--- config.mk ---
export PLATFORM = ihp-sg13g2
export DESIGN_NAME = aduna
export DESIGN_NICKNAME = d
export VERILOG_FILES = /design/src/rtl/aduna_pkg.sv /design/src/rtl/aduna_cla4.sv /design/src/rtl/aduna.sv
export SDC_FILE = /design/constraint.sdc
export NUM_CORES = 1
export LEC_CHECK = 0
export BUFFER_PORTS_ARGS = -buffer_cell sg13g2_buf_2
export CAP_MARGIN = 10
export CORE_AREA = 18 18 81 84
export DETAILED_ROUTE_END_ITERATION = 10
export DIE_AREA = 0 0 99 102
export SYNTH_ARGS = -nofsm -noshare
export SYNTH_HDL_FRONTEND = slang
export SYNTH_SLANG_ARGS = --single-unit
export TNS_END_PERCENT = 1
--- constraint.sdc ---
create_clock -name clk -period 0.86 [get_ports clk]
set_input_delay 0 -clock clk [delete_from_list [all_inputs] [get_ports clk]]
set_output_delay 0 -clock clk [all_outputs]
set_load 0.01 [all_outputs]
--- src/rtl/aduna_pkg.sv ---
// aduna_pkg: shared constants and types for the aduna carry-lookahead adder.
package aduna_pkg;
  localparam int GROUP_W = 4;
  function automatic int num_groups(input int width);
    return width / GROUP_W;
  endfunction
  typedef struct packed {
    logic g;
    logic p;
  } gp_t;
endpackage

--- src/rtl/aduna_cla4.sv ---
// aduna_cla4: combinational 4-bit carry-lookahead group with group generate/propagate.
module aduna_cla4 (
  input  logic [3:0] a,
  input  logic [3:0] b,
  input  logic       cin,
  output logic [3:0] sum,
  output logic       cout,
  output logic       G,
  output logic       P
);
  logic [3:0] g, p, c;
  always_comb begin
    g = a & b;
    p = a ^ b;
    c[0] = cin;
    c[1] = g[0] | (p[0] & cin);
    c[2] = g[1] | (p[1] & g[0]) | (p[1] & p[0] & cin);
    c[3] = g[2] | (p[2] & g[1]) | (p[2] & p[1] & g[0]) | (p[2] & p[1] & p[0] & cin);
    G = g[3] | (p[3] & g[2]) | (p[3] & p[2] & g[1]) | (p[3] & p[2] & p[1] & g[0]);
    P = &p;
    cout = G | (P & cin);
    sum = p ^ c;
  end
endmodule

--- src/rtl/aduna.sv ---
// aduna: registered WIDTH-bit adder {c4,s} = x + y + c0 built from 4-bit CLA groups.
// Defining ADUNA_OVERFLOW_FLAG_EN adds the registered signed-overflow output ovf.
module aduna
  import aduna_pkg::*;
#(
  parameter int WIDTH = 4
) (
  input  logic             clk,
  input  logic             rst_n,
  input  logic             in_valid,
  input  logic [WIDTH-1:0] x,
  input  logic [WIDTH-1:0] y,
  input  logic             c0,
  output logic             out_valid,
  output logic [WIDTH-1:0] s,
  output logic             c4
`ifdef ADUNA_OVERFLOW_FLAG_EN
  ,
  output logic             ovf
`endif
);
  localparam int NG = num_groups(WIDTH);
  gp_t [NG-1:0] gp;
  logic [NG:0] gc;
  logic [NG-1:0] co_unused;
  logic [WIDTH-1:0] sum, s_d, s_q;
  logic c4_d, c4_q, vld_d, vld_q;
  assign gc[0] = c0;
  // Groups ripple their carries through group G/P rather than through cout.
  for (genvar i = 0; i < NG; i++) begin : g_grp
    logic gg, pp;
    aduna_cla4 u_cla (
      .a   (x[GROUP_W*i +: GROUP_W]),
      .b   (y[GROUP_W*i +: GROUP_W]),
      .cin (gc[i]),
      .sum (sum[GROUP_W*i +: GROUP_W]),
      .cout(co_unused[i]),
      .G   (gg),
      .P   (pp)
    );
    assign gp[i] = '{g: gg, p: pp};
    assign gc[i+1] = gp[i].g | (gp[i].p & gc[i]);
  end
  always_comb begin
    s_d = in_valid ? sum : s_q;
    c4_d = in_valid ? gc[NG] : c4_q;
    vld_d = in_valid;
  end
  always_ff @(posedge clk or negedge rst_n) begin
    if (!rst_n) begin
      s_q <= '0;
      c4_q <= 1'b0;
      vld_q <= 1'b0;
    end else begin
      s_q <= s_d;
      c4_q <= c4_d;
      vld_q <= vld_d;
    end
  end
  assign s = s_q;
  assign c4 = c4_q;
  assign out_valid = vld_q;
`ifdef ADUNA_OVERFLOW_FLAG_EN
  logic ovf_d, ovf_q;
  // Carry into the MSB is recovered as sum ^ x ^ y at that bit.
  always_comb ovf_d = in_valid ? (x[WIDTH-1] ^ y[WIDTH-1] ^ sum[WIDTH-1] ^ gc[NG]) : ovf_q;
  always_ff @(posedge clk or negedge rst_n) begin
    if (!rst_n) ovf_q <= 1'b0;
    else ovf_q <= ovf_d;
  end
  assign ovf = ovf_q;
`endif
endmodule

# Yosys cells after proc, flatten, opt, wreduce, memory -nomap -nowiden
# Index checks and enable logic that the tools add are counted.
# op_classes
n_bitwise	28
n_reduce_logical	1
# op_table
cell	n
$and 1x1->1	15
$or 1x1->1	10
$xor 4x4->4	2
$and 4x4->4	1
$reduce_and 4->1	1
# word_totals
reg_bits	6
in_bits	12
output_inout_bits	6
elab_cells	32

# Depth between registers and ports, before layout
# Gate-level depths: netlist of the first run.
# logic_depth
depth_word	6
mapped_depth	5
depth_no_buf	5

# Cells and area by module
# From an unflattened synthesis of the first run, not the netlist that was laid out.
# hier_totals
hier_cells	45
hier_area_um2	723.8
# modules_own_cells
mod	n_inst	cells_each	area_per_inst_um2	seq_area_each_um2
aduna	1	13	391.9	293.9
aduna_cla4	1	32	331.9	0.0

# Least setup slack after synthesis of the first run
# OpenSTA, ideal clock, no wires.
# synth_timing
path_type	input to register
from	input y[0]
to	register s_q[3], in the netlist s[3]
setup_ns	0.122
t_arrival_ns	0.516
t_required_ns	0.738
slack_ns	0.222
stages	5
path_buffers	0
cell_sequence	o21ai_1 > a21oi_1 > or2_1 > a221oi_1 > nand2_1
# synth_via
elab_chain_cells	5
word_cells_on_any_way	8
classes_between	bitwise (8)
# synth_lines
element	line	rtl
start, declared	aduna.sv:12	input logic [WIDTH-1:0] y,
$and 4x4->4 / $xor 4x4->4 (equally long branches)	aduna_cla4.sv:13, aduna_cla4.sv:14	
$and 1x1->1	aduna_cla4.sv:18	c[3] = g[2] | (p[2] & g[1]) | (p[2] & p[1] & g[0]) | (p[2] & p[1] & p[0] & cin);
$or 1x1->1 / $and 1x1->1 (equally long branches)	aduna_cla4.sv:18	
$or 1x1->1 *	aduna_cla4.sv:18	
$xor 4x4->4 *	aduna_cla4.sv:22	sum = p ^ c;
end signal, assigned	aduna.sv:51	s_q <= '0;
end signal, assigned	aduna.sv:55	s_q <= s_d;
end, declared	aduna.sv:26	logic [WIDTH-1:0] sum, s_d, s_q;
# Mark *: on every way between the ends. The rest lies on a longest branch, timed or not.
# A chain may end at the register's enable or synchronous reset.

==> flow_metrics.py, run 1 <==
metrics = {
    "synth": {
        "ys_warn_count": 1,
        "synth_cells": 39,
        "postSynthAreaPerCell_um2": 17.4,
        "ys_ff_latch": 6,
        "synthesis.area_um2": 679,
        "synth_seq_area_share": 0.433,
        "synth_nets": 51,
        "post_synth_num_cell_types": 16,
    },
    "floorplanning": {
        "nWellTaps": 0,
        "start_util": 0.169,
        "dieArea_um2": 10100,
        "core_area_um2": 4010,
        "ios": 18,
        "die_w_um": 99,
        "row_count": 17,
        "die_y_um": 102,
    },
    "sta": {
        "hold_viol_final": 0,
        "holdWs_ns": 0.0799,
        "fin_crit_ns": 0.798,
        "maxSlewHeadroom": 0.912,
        "rsz0062_at_grt": "false",
        "fin_skew_ns": 0,
        "final_max_slew_viol_count": 0,
        "setup_viol": 0,
        "fanout_violations": 0,
        "max_freq_mhz": 1250,
        "tightest_slew_ns": 0.220,
        "finalCritPeriodShare": 0.928,
        "setup_tns_ns": 0,
    },
    "layout": {
        "mostFrequentLayoutCell": "buf_2",
        "drive_gt1_frac": 0.350,
        "layout_common_cells": "buf_2, xnor2_1, dfrbpq_1",
        "area_growth_syn_to_layout_pct": 29.1,
        "final_nets": 74,
        "n_fill_cell": 300,
        "n_antenna_cell": 0,
    },
    "detailed_routing": {
        "drc": 0,
        "wl_per_cell_um": 23.3,
        "vias": 317,
        "dr.pass1.iters": 2,
        "dr_wl_metal4_um": 0,
        "vias_per_cell": 5.28,
        "drt-metal2-wl_um": 766,
        "antenna_left": 0,
        "route.metal3.wl_um": 629,
        "wirelength_um": 1400,
        "topRoutingLayerUsed": "Metal3",
        "drt_iter0_drc": 34,
    },
    "clock_network": {
        "hold_buffers": 1,
        "cts.sinks": 6,
        "cts_max_path_buffers": 2,
        "cts.clk_slew.worst_paths_ns": 0.04,
        "clock_latency_ns": 0.14,
        "cts_tree": "done",
        "cts_resized": 0,
        "post-cts-setup-buffer-count": 0,
        "root_buffer": "buf_2",
        "htreeDepth": 1,
        "numCtsBuffers": 3,
    },
    "placement": {
        "place.port_buffers": 17,
        "gp_congestion": 0.470,
    },
    "status": {
        "status": "completed",
    },
    "setup_path": {
        "cp_max_fo": 6,
        "endpoint_kind": "flip-flop",
        "worst-endpoint-arrival_ns": 0.82,
        "start_kind": "input pin",
        "critPathRequiredTime_ns": 0.89,
        "path_class": "input pin to flip-flop",
    },
    "global_route": {
        "antenna_found_initial": 0,
        "gr-total-overflow": 0,
        "grt.total_usage": 0.0212,
        "grt_pass1_vias": 366,
        "grt_max_degree": 7,
        "grt_pass1_wl_um": 2210,
    },
    "flow_run": {
        "max-cap-violations": 0,
    },
    "pwr": {
        "leakage_uw": 0.197,
        "p_per_area_nw_per_um2": 833,
        "ir_drop_uv": 670,
    },
    "hold_path": {
        "hp-class": "input pin to asynchronous set/reset pin",
    },
}
-- per-stage QoR --
| step | utilization | setup WS (ns) | power (µW) | instances | area (µm²) |
|---|---|---|---|---|---|
| floorplan | - | 0.222 | 530 | 39 | 679 |
| global placement | 0.208 | 0.0855 | 605 | 56 | 833 |
| detailed placement | 0.208 | 0.0289 | 609 | 56 | 833 |
| CTS | 0.219 | 0.0606 | 739 | 60 | 876 |
| global route | 0.219 | 0.00850 | 768 | 60 | 876 |
| finish | 0.219 | 0.0617 | 730 | 60 | 876 |
-- state kept, by name, summed over array words and instances, names as in the netlist --
signal	flops
c4	1
out_valid	1
s	4
-- path summary, 6_finish.rpt --
check | slack [ns] | to | from | depth (start not counted)
max | 0.06 | s[3]$_DFFE_PN0P_ | in_valid | 6
min | 0.08 | out_valid$_DFF_PN0_ | rst_n | 1
max reg2reg | 0.34 | s[3]$_DFFE_PN0P_ | s[3]$_DFFE_PN0P_ | 2
min reg2reg | 0.30 | c4$_DFFE_PN0P_ | c4$_DFFE_PN0P_ | 2
max in group asynchronous | 0.76 | s[1]$_DFFE_PN0P_ | rst_n | 1
min in group clk | 0.09 | c4$_DFFE_PN0P_ | y[3] | 3
-- per-layer routing --
metal   track usage  up-vias
Metal3       0.0334        0
Metal2       0.0531      131
Metal1            -      186
Metal4            0        0
Metal5            0        -
-- power breakdown --
group          internal [µW]  switching [µW]  total (µW)
sequential               431            13.6         445
combinational           85.9            73.7         160
clock                   68.3            57.4         126
-- Yosys cell counts --
cell,instances,share of area
buf_1,1,0.011
nand2b_1,1,0.013
o21ai_1,4,0.053
and3_1,1,0.019
nand3_1,1,0.013
a22oi_1,2,0.032
inv_1,1,0.0080
mux2_1,4,0.11
nor2_1,1,0.011
or2_1,1,0.013
a21oi_1,3,0.040
a221oi_1,1,0.021
xnor2_1,7,0.15
nand2_1,4,0.043
nor4_2,1,0.032
dfrbpq_1,6,0.43
-- cells by family (layout without fill, tap and decap cells) --
| logic type | count (synthesis) | count (layout) | synth area share |
|---|---|---|---|
| and+or+nand+nor | 10 | 10 | 0.144 |
| muxes | 4 | 4 | 0.107 |
| xor gates and xnor gates | 7 | 7 | 0.150 |
| DFF | 6 | 6 | 0.433 |
| buffers and inverters | 2 | 23 | 0.0187 |
| AOI/OAI and AO/OA | 10 | 10 | 0.147 |
-- worst max-delay path: stages --
cell and delay [ns]:
dlygate4sd3_1 0.35, buf_2 0.10, buf_1 0.12, nand3_1 0.09, mux2_1 0.13, nand2_1 0.03
-- final cells by class --
type | count | area, µm² | area share
Clock buffer | 3 | 27.2 | 0.0311
Multi-Input combinational cell | 31 | 372 | 0.424
Timing Repair Buffer | 19 | 178 | 0.203
Sequential cell | 6 | 294 | 0.335
Inverter | 1 | 5.44 | 0.00621
Power figures use the tool's default switching activity.
==> run 2: changes to the inputs <==
--- a/config.mk
+++ b/config.mk
@@ -10,7 +10,9 @@
 export CORE_AREA = 18 18 81 84
 export DETAILED_ROUTE_END_ITERATION = 10
 export DIE_AREA = 0 0 99 102
+export MAX_ROUTING_LAYER = Metal4
 export SYNTH_ARGS = -nofsm -noshare
 export SYNTH_HDL_FRONTEND = slang
+export SYNTH_HIERARCHICAL = 1
 export SYNTH_SLANG_ARGS = --single-unit
 export TNS_END_PERCENT = 1
==> constraint.sdc (replaced) <==
create_clock -name clk -period 0.8 [get_ports clk]
set_input_delay 0 -clock clk [delete_from_list [all_inputs] [get_ports clk]]
set_output_delay 0 -clock clk [all_outputs]
set_load 0.01 [all_outputs]
==> run 2 against run 1 <==
Global-route usage increased by 0.96 points. Final cell count increased by 8.3%. Sequential power increased by 8.5%. Clock-buffer cell count unchanged. Die area unchanged. Setup slack improved by 0.11 ns. Critical path type unchanged. Critical endpoint unchanged. Largest power group unchanged.
==> flow_metrics.py, run 2 <==
metrics = {
    "clock_network": {
        "cts.sinks": 6,
        "cts_resized": 0,
        "post-cts-setup-buffer-count": 0,
        "cts.clk_slew.worst_paths_ns": 0.04,
        "root_buffer": "buf_2",
        "clock_latency_ns": 0.15,
        "htreeDepth": 1,
        "cts_max_path_buffers": 2,
        "cts_tree": "done",
        "numCtsBuffers": 3,
    },
    "sta": {
        "rsz0062_at_grt": "false",
        "setup_tns_ns": 0,
        "tightest_slew_ns": 0.156,
        "setup_viol": 0,
        "final_max_slew_viol_count": 0,
        "fin_skew_ns": 0,
        "finalCritPeriodShare": 0.779,
        "fanout_violations": 0,
        "max_freq_mhz": 1600,
        "fin_crit_ns": 0.623,
        "maxSlewHeadroom": 0.938,
        "hold_viol_final": 0,
    },
    "layout": {
        "mostFrequentLayoutCell": "buf_2",
        "final_nets": 79,
        "area_growth_syn_to_layout_pct": 30.5,
        "drive_gt1_frac": 0.308,
        "largest_register_ffs": 4,
        "n_fill_cell": 294,
        "n_antenna_cell": 0,
        "layout_common_cells": "buf_2, xnor2_1, dfrbpq_1, a21oi_1",
        "final_area_um2": 909,
    },
    "floorplanning": {
        "ios": 18,
        "die_w_um": 99,
        "dieArea_um2": 10100,
        "core_area_um2": 4010,
        "row_count": 17,
        "start_util": 0.174,
        "nWellTaps": 0,
        "die_y_um": 102,
    },
    "detailed_routing": {
        "vias_per_cell": 5.57,
        "wirelength_um": 1500,
        "vias": 362,
        "wl_per_cell_um": 23.0,
        "antenna_left": 0,
        "drt_iter0_drc": 28,
        "dr.pass1.iters": 3,
        "drc": 0,
    },
    "pwr": {
        "ir_drop_uv": 656,
        "p_per_area_nw_per_um2": 887,
        "leakage_uw": 0.195,
    },
    "setup_path": {
        "path_class": "input pin to flip-flop",
        "rrSetupSlack_ns": 0.40,
        "path_cells": "buf_2 > o21ai_1 > a21o_1 > a22oi_1 > xnor2_1 > mux2_1",
        "crit_start": "y[0]",
        "rr_startpoint": "s[2]$_DFFE_PN0P_",
        "start_kind": "input pin",
        "worst-endpoint-arrival_ns": 0.66,
        "slowest_delay_ns": 0.14,
        "cp.depth": 6,
        "cp_top_family": "compound AO/OA/AOI/OAI gates",
        "endpoint": "s[3]$_DFFE_PN0P_",
        "critPathRequiredTime_ns": 0.83,
        "critPathSlowestCell": "o21ai_1",
        "r2r-end": "s[2]$_DFFE_PN0P_",
        "r2r_cells": 1,
        "cp_max_fo": 5,
        "endpoint_kind": "flip-flop",
        "crit_buf_inv": 1,
    },
    "synth": {
        "synth_cells": 42,
        "postSynthAreaPerCell_um2": 16.6,
        "ys_warn_count": 4,
        "synth_nets": 54,
        "synthesis.area_um2": 697,
    },
    "global_route": {
        "grt_pass1_wl_um": 2330,
        "grt_max_degree": 8,
        "grt_pass1_vias": 380,
        "antenna_found_initial": 0,
        "grt.total_usage": 0.0308,
        "gr-total-overflow": 0,
    },
    "placement": {
        "gp_congestion": 0.583,
        "place.port_buffers": 17,
        "placed_cell_area_um2": 865,
    },
    "flow_run": {
        "max-cap-violations": 0,
    },
    "hold_path": {
        "hp-class": "input pin to asynchronous set/reset pin",
    },
    "status": {
        "status": "completed",
    },
}
## run 2: cell type report
cell class              instances  area [µm²]  share of cell area
multi-input cells              34         392               0.431
repair buffers                 20         185               0.204
clock buffers                   3        27.2              0.0299
inverters                       2        10.9              0.0120
flip-flops and latches          6         294               0.323
## run 2: report_power, final
group | total, µW | switching [µW] | internal (µW)
clock | 138 | 64.6 | 73.5
sequential | 483 | 15.8 | 467
combinational | 185 | 85.7 | 99.6
total | 806 | 166 | 640
## run 2: timing repair
item,CTS,global route
setup endpoints to repair,0,0
hold endpoints to repair,1,0
hold buffers,1,0
## run 2: how the worst min path moves through the flow
stage | start | endpoint | slack (ns) | cells past startpoint
after floorplan | in_valid | out_valid$_DFF_PN0_ | 0.03 | 0
after global placement | in_valid | out_valid$_DFF_PN0_ | 0.15 | 1
after detailed placement | in_valid | out_valid$_DFF_PN0_ | 0.15 | 1
after CTS | rst_n | s[3]$_DFFE_PN0P_ | 0.08 | 1
after global routing | rst_n | s[3]$_DFFE_PN0P_ | 0.08 | 1
final | rst_n | s[3]$_DFFE_PN0P_ | 0.08 | 1
## run 2: routing by layer
metal,track usage,wire length (µm),vias up
Metal5,-,0,-
Metal4,0,10,0
Metal3,0.0346,703,2
Metal2,0.0569,783,159
Metal1,-,-,201
## run 2: stage by stage
| stage | total power [µW] | std cells | hold WS, ns | setup slack [ns] | utilization |
|---|---|---|---|---|---|
| finish | 806 | 65 | 0.0762 | 0.177 | 0.227 |
| global route | 848 | 65 | 0.0801 | 0.115 | 0.227 |
| CTS | 812 | 65 | 0.0786 | 0.176 | 0.227 |
| detailed placement | 672 | 61 | 0.155 | 0.0178 | 0.216 |
| global placement | 670 | 61 | 0.154 | 0.0459 | 0.216 |
| floorplan | 578 | 42 | 0.0322 | 0.131 | - |
==> run 3: changes to the inputs <==
--- a/config.mk
+++ b/config.mk
@@ -5,6 +5,7 @@
 export SDC_FILE = /design/constraint.sdc
 export NUM_CORES = 1
 export LEC_CHECK = 0
+export ABC_AREA = 1
 export BUFFER_PORTS_ARGS = -buffer_cell sg13g2_buf_2
 export CAP_MARGIN = 10
 export CORE_AREA = 18 18 81 84
==> run 3 against run 2 <==
Routed wire length decreased by 7.2%. Global-route usage decreased by 0.20 points. Total power decreased by 6.0%.
==> flow_metrics.py, run 3 <==
metrics = {
    "sta": {
        "hold_viol_final": 0,
        "setup_tns_ns": 0,
        "final_max_slew_viol_count": 0,
        "finalCritPeriodShare": 0.898,
        "max_freq_mhz": 1390,
        "fin_crit_ns": 0.718,
        "rsz0062_at_grt": "false",
        "setup_viol": 0,
        "fanout_violations": 0,
        "tightest_slew_ns": 0.127,
        "holdWs_ns": 0.0527,
        "maxSlewHeadroom": 0.949,
        "fin_skew_ns": 0,
    },
    "global_route": {
        "grt-busiest-layer": "Metal2",
        "grt.total_usage": 0.0288,
        "grt_max_degree": 7,
        "grt_pass1_wl_um": 2330,
        "grt_pass1_vias": 452,
        "antenna_found_initial": 0,
        "gr-total-overflow": 0,
        "use_metal4": 0,
        "metal3_usage": 0.0386,
        "use_metal2": 0.0451,
    },
    "layout": {
        "area_growth_syn_to_layout_pct": 19.6,
        "n_fill_cell": 302,
        "mostFrequentLayoutCell": "buf_2",
        "n_antenna_cell": 0,
        "drive_gt1_frac": 0.381,
        "final_nets": 98,
        "layout_common_cells": "buf_2, nand2_1, inv_1, nor2_1",
        "largest_register_ffs": 4,
    },
    "flow_run": {
        "max-cap-violations": 0,
    },
    "hold_path": {
        "hp-start": "c0",
        "hp-class": "input pin to flip-flop",
    },
    "setup_path": {
        "rr_startpoint": "s[1]$_DFFE_PN0P_",
        "slowest_delay_ns": 0.35,
        "path_class": "input pin to flip-flop",
        "crit_buf_inv": 3,
        "endpoint_kind": "flip-flop",
        "path_cells": "dlygate4sd3_1 > buf_2 > buf_1 > nand2_1 > o21ai_1",
        "start_kind": "input pin",
        "worst-endpoint-arrival_ns": 0.73,
        "crit_start": "in_valid",
        "critPathRequiredTime_ns": 0.81,
        "cp_top_family": "buffers and inverters",
        "cp_max_fo": 6,
        "critPathSlowestCell": "dlygate4sd3_1",
    },
    "pwr": {
        "swShare": 0.210,
        "p_comb_frac": 0.220,
        "clockPowerShare": 0.177,
        "power_frac_seq": 0.603,
        "leakage_uw": 0.190,
        "ir_drop_uv": 907,
        "net-switching-power_uw": 159,
        "p_int_uw": 598,
        "p_per_area_nw_per_um2": 778,
    },
    "clock_network": {
        "root_buffer": "buf_2",
        "cts_resized": 0,
        "htreeDepth": 1,
        "numCtsBuffers": 3,
        "cts.sinks": 6,
        "cts_tree": "done",
        "cts_max_path_buffers": 2,
        "cts.clk_slew.worst_paths_ns": 0.04,
        "clock_latency_ns": 0.14,
    },
    "detailed_routing": {
        "wirelength_um": 1390,
        "wl_per_cell_um": 16.5,
        "antenna_left": 0,
        "dr.pass1.iters": 3,
        "vias": 395,
        "vias_per_cell": 4.70,
        "drc": 0,
        "drt_iter0_drc": 14,
    },
    "floorplanning": {
        "die_y_um": 102,
        "die_w_um": 99,
        "nWellTaps": 0,
        "dieArea_um2": 10100,
        "core_area_um2": 4010,
        "ios": 18,
        "start_util": 0.203,
        "row_count": 17,
    },
    "synth": {
        "synth_nets": 75,
        "synth_cells": 63,
        "ys_warn_count": 4,
        "synthesis.area_um2": 815,
        "postSynthAreaPerCell_um2": 12.9,
    },
    "status": {
        "status": "completed",
    },
    "placement": {
        "hpwl_um": 1240,
        "gp_congestion": 0.587,
        "place.port_buffers": 17,
    },
}
run 3: layer usage:
layer / vias up / wire [µm]
Metal5: - / 0
Metal4: 0 / 0
Metal3: 0 / 722
Metal2: 161 / 667
Metal1: 234 / -
run 3: cell type report:
class	instances	area, µm²	area share
repair buffers	19	178	0.182
clock buffers	3	27.2	0.0279
flip-flops and latches	6	294	0.302
multi-input cells	43	397	0.408
inverters	13	78.0	0.0801
run 3: final timing paths:
check	slack, ns	end	depth (start not counted)
min in group asynchronous	0.08	s[1]$_DFFE_PN0P_	1
hold / removal	0.05	c4$_DFFE_PN0P_	3
setup reg to reg	0.36	s[1]$_DFFE_PN0P_	2
setup / recovery	0.08	s[1]$_DFFE_PN0P_	5
hold reg to reg	0.29	s[3]$_DFFE_PN0P_	2
max in group asynchronous	0.69	out_valid$_DFF_PN0_	1
run 3: timing repair:
| item | 4_1_cts | 5_1_grt |
|---|---|---|
| hold endpoints to repair | 1 | 0 |
| hold buffers | 1 | 0 |
| setup buffers | 0 | 0 |
| setup endpoints to repair | 0 | 0 |
run 3: power by group through the flow:
stage | Sequential (µW) | Clock, µW | Combinational [µW]
after floorplan | 469 | 0 | 95.7
after global placement | 460 | 0 | 163
after detailed placement | 461 | 0 | 167
after CTS | 457 | 134 | 170
after global routing | 459 | 153 | 192
final | 457 | 134 | 167
run 3: through the flow:
stage	setup WS (ns)	cells	power [µW]	instance area [µm²]	utilization
after detailed placement	0.0823	80	627	931	0.232
final	0.0817	84	758	974	0.243
after floorplan	0.217	63	564	815	-
after CTS	0.0631	84	761	974	0.243
after global routing	0.00646	84	804	974	0.243
after global placement	0.0927	80	624	931	0.232
run 3: worst min-delay path, stage by stage:
cell and delay (ns):
buf_2 0.06, nand2_1 0.05, a21oi_2 0.05
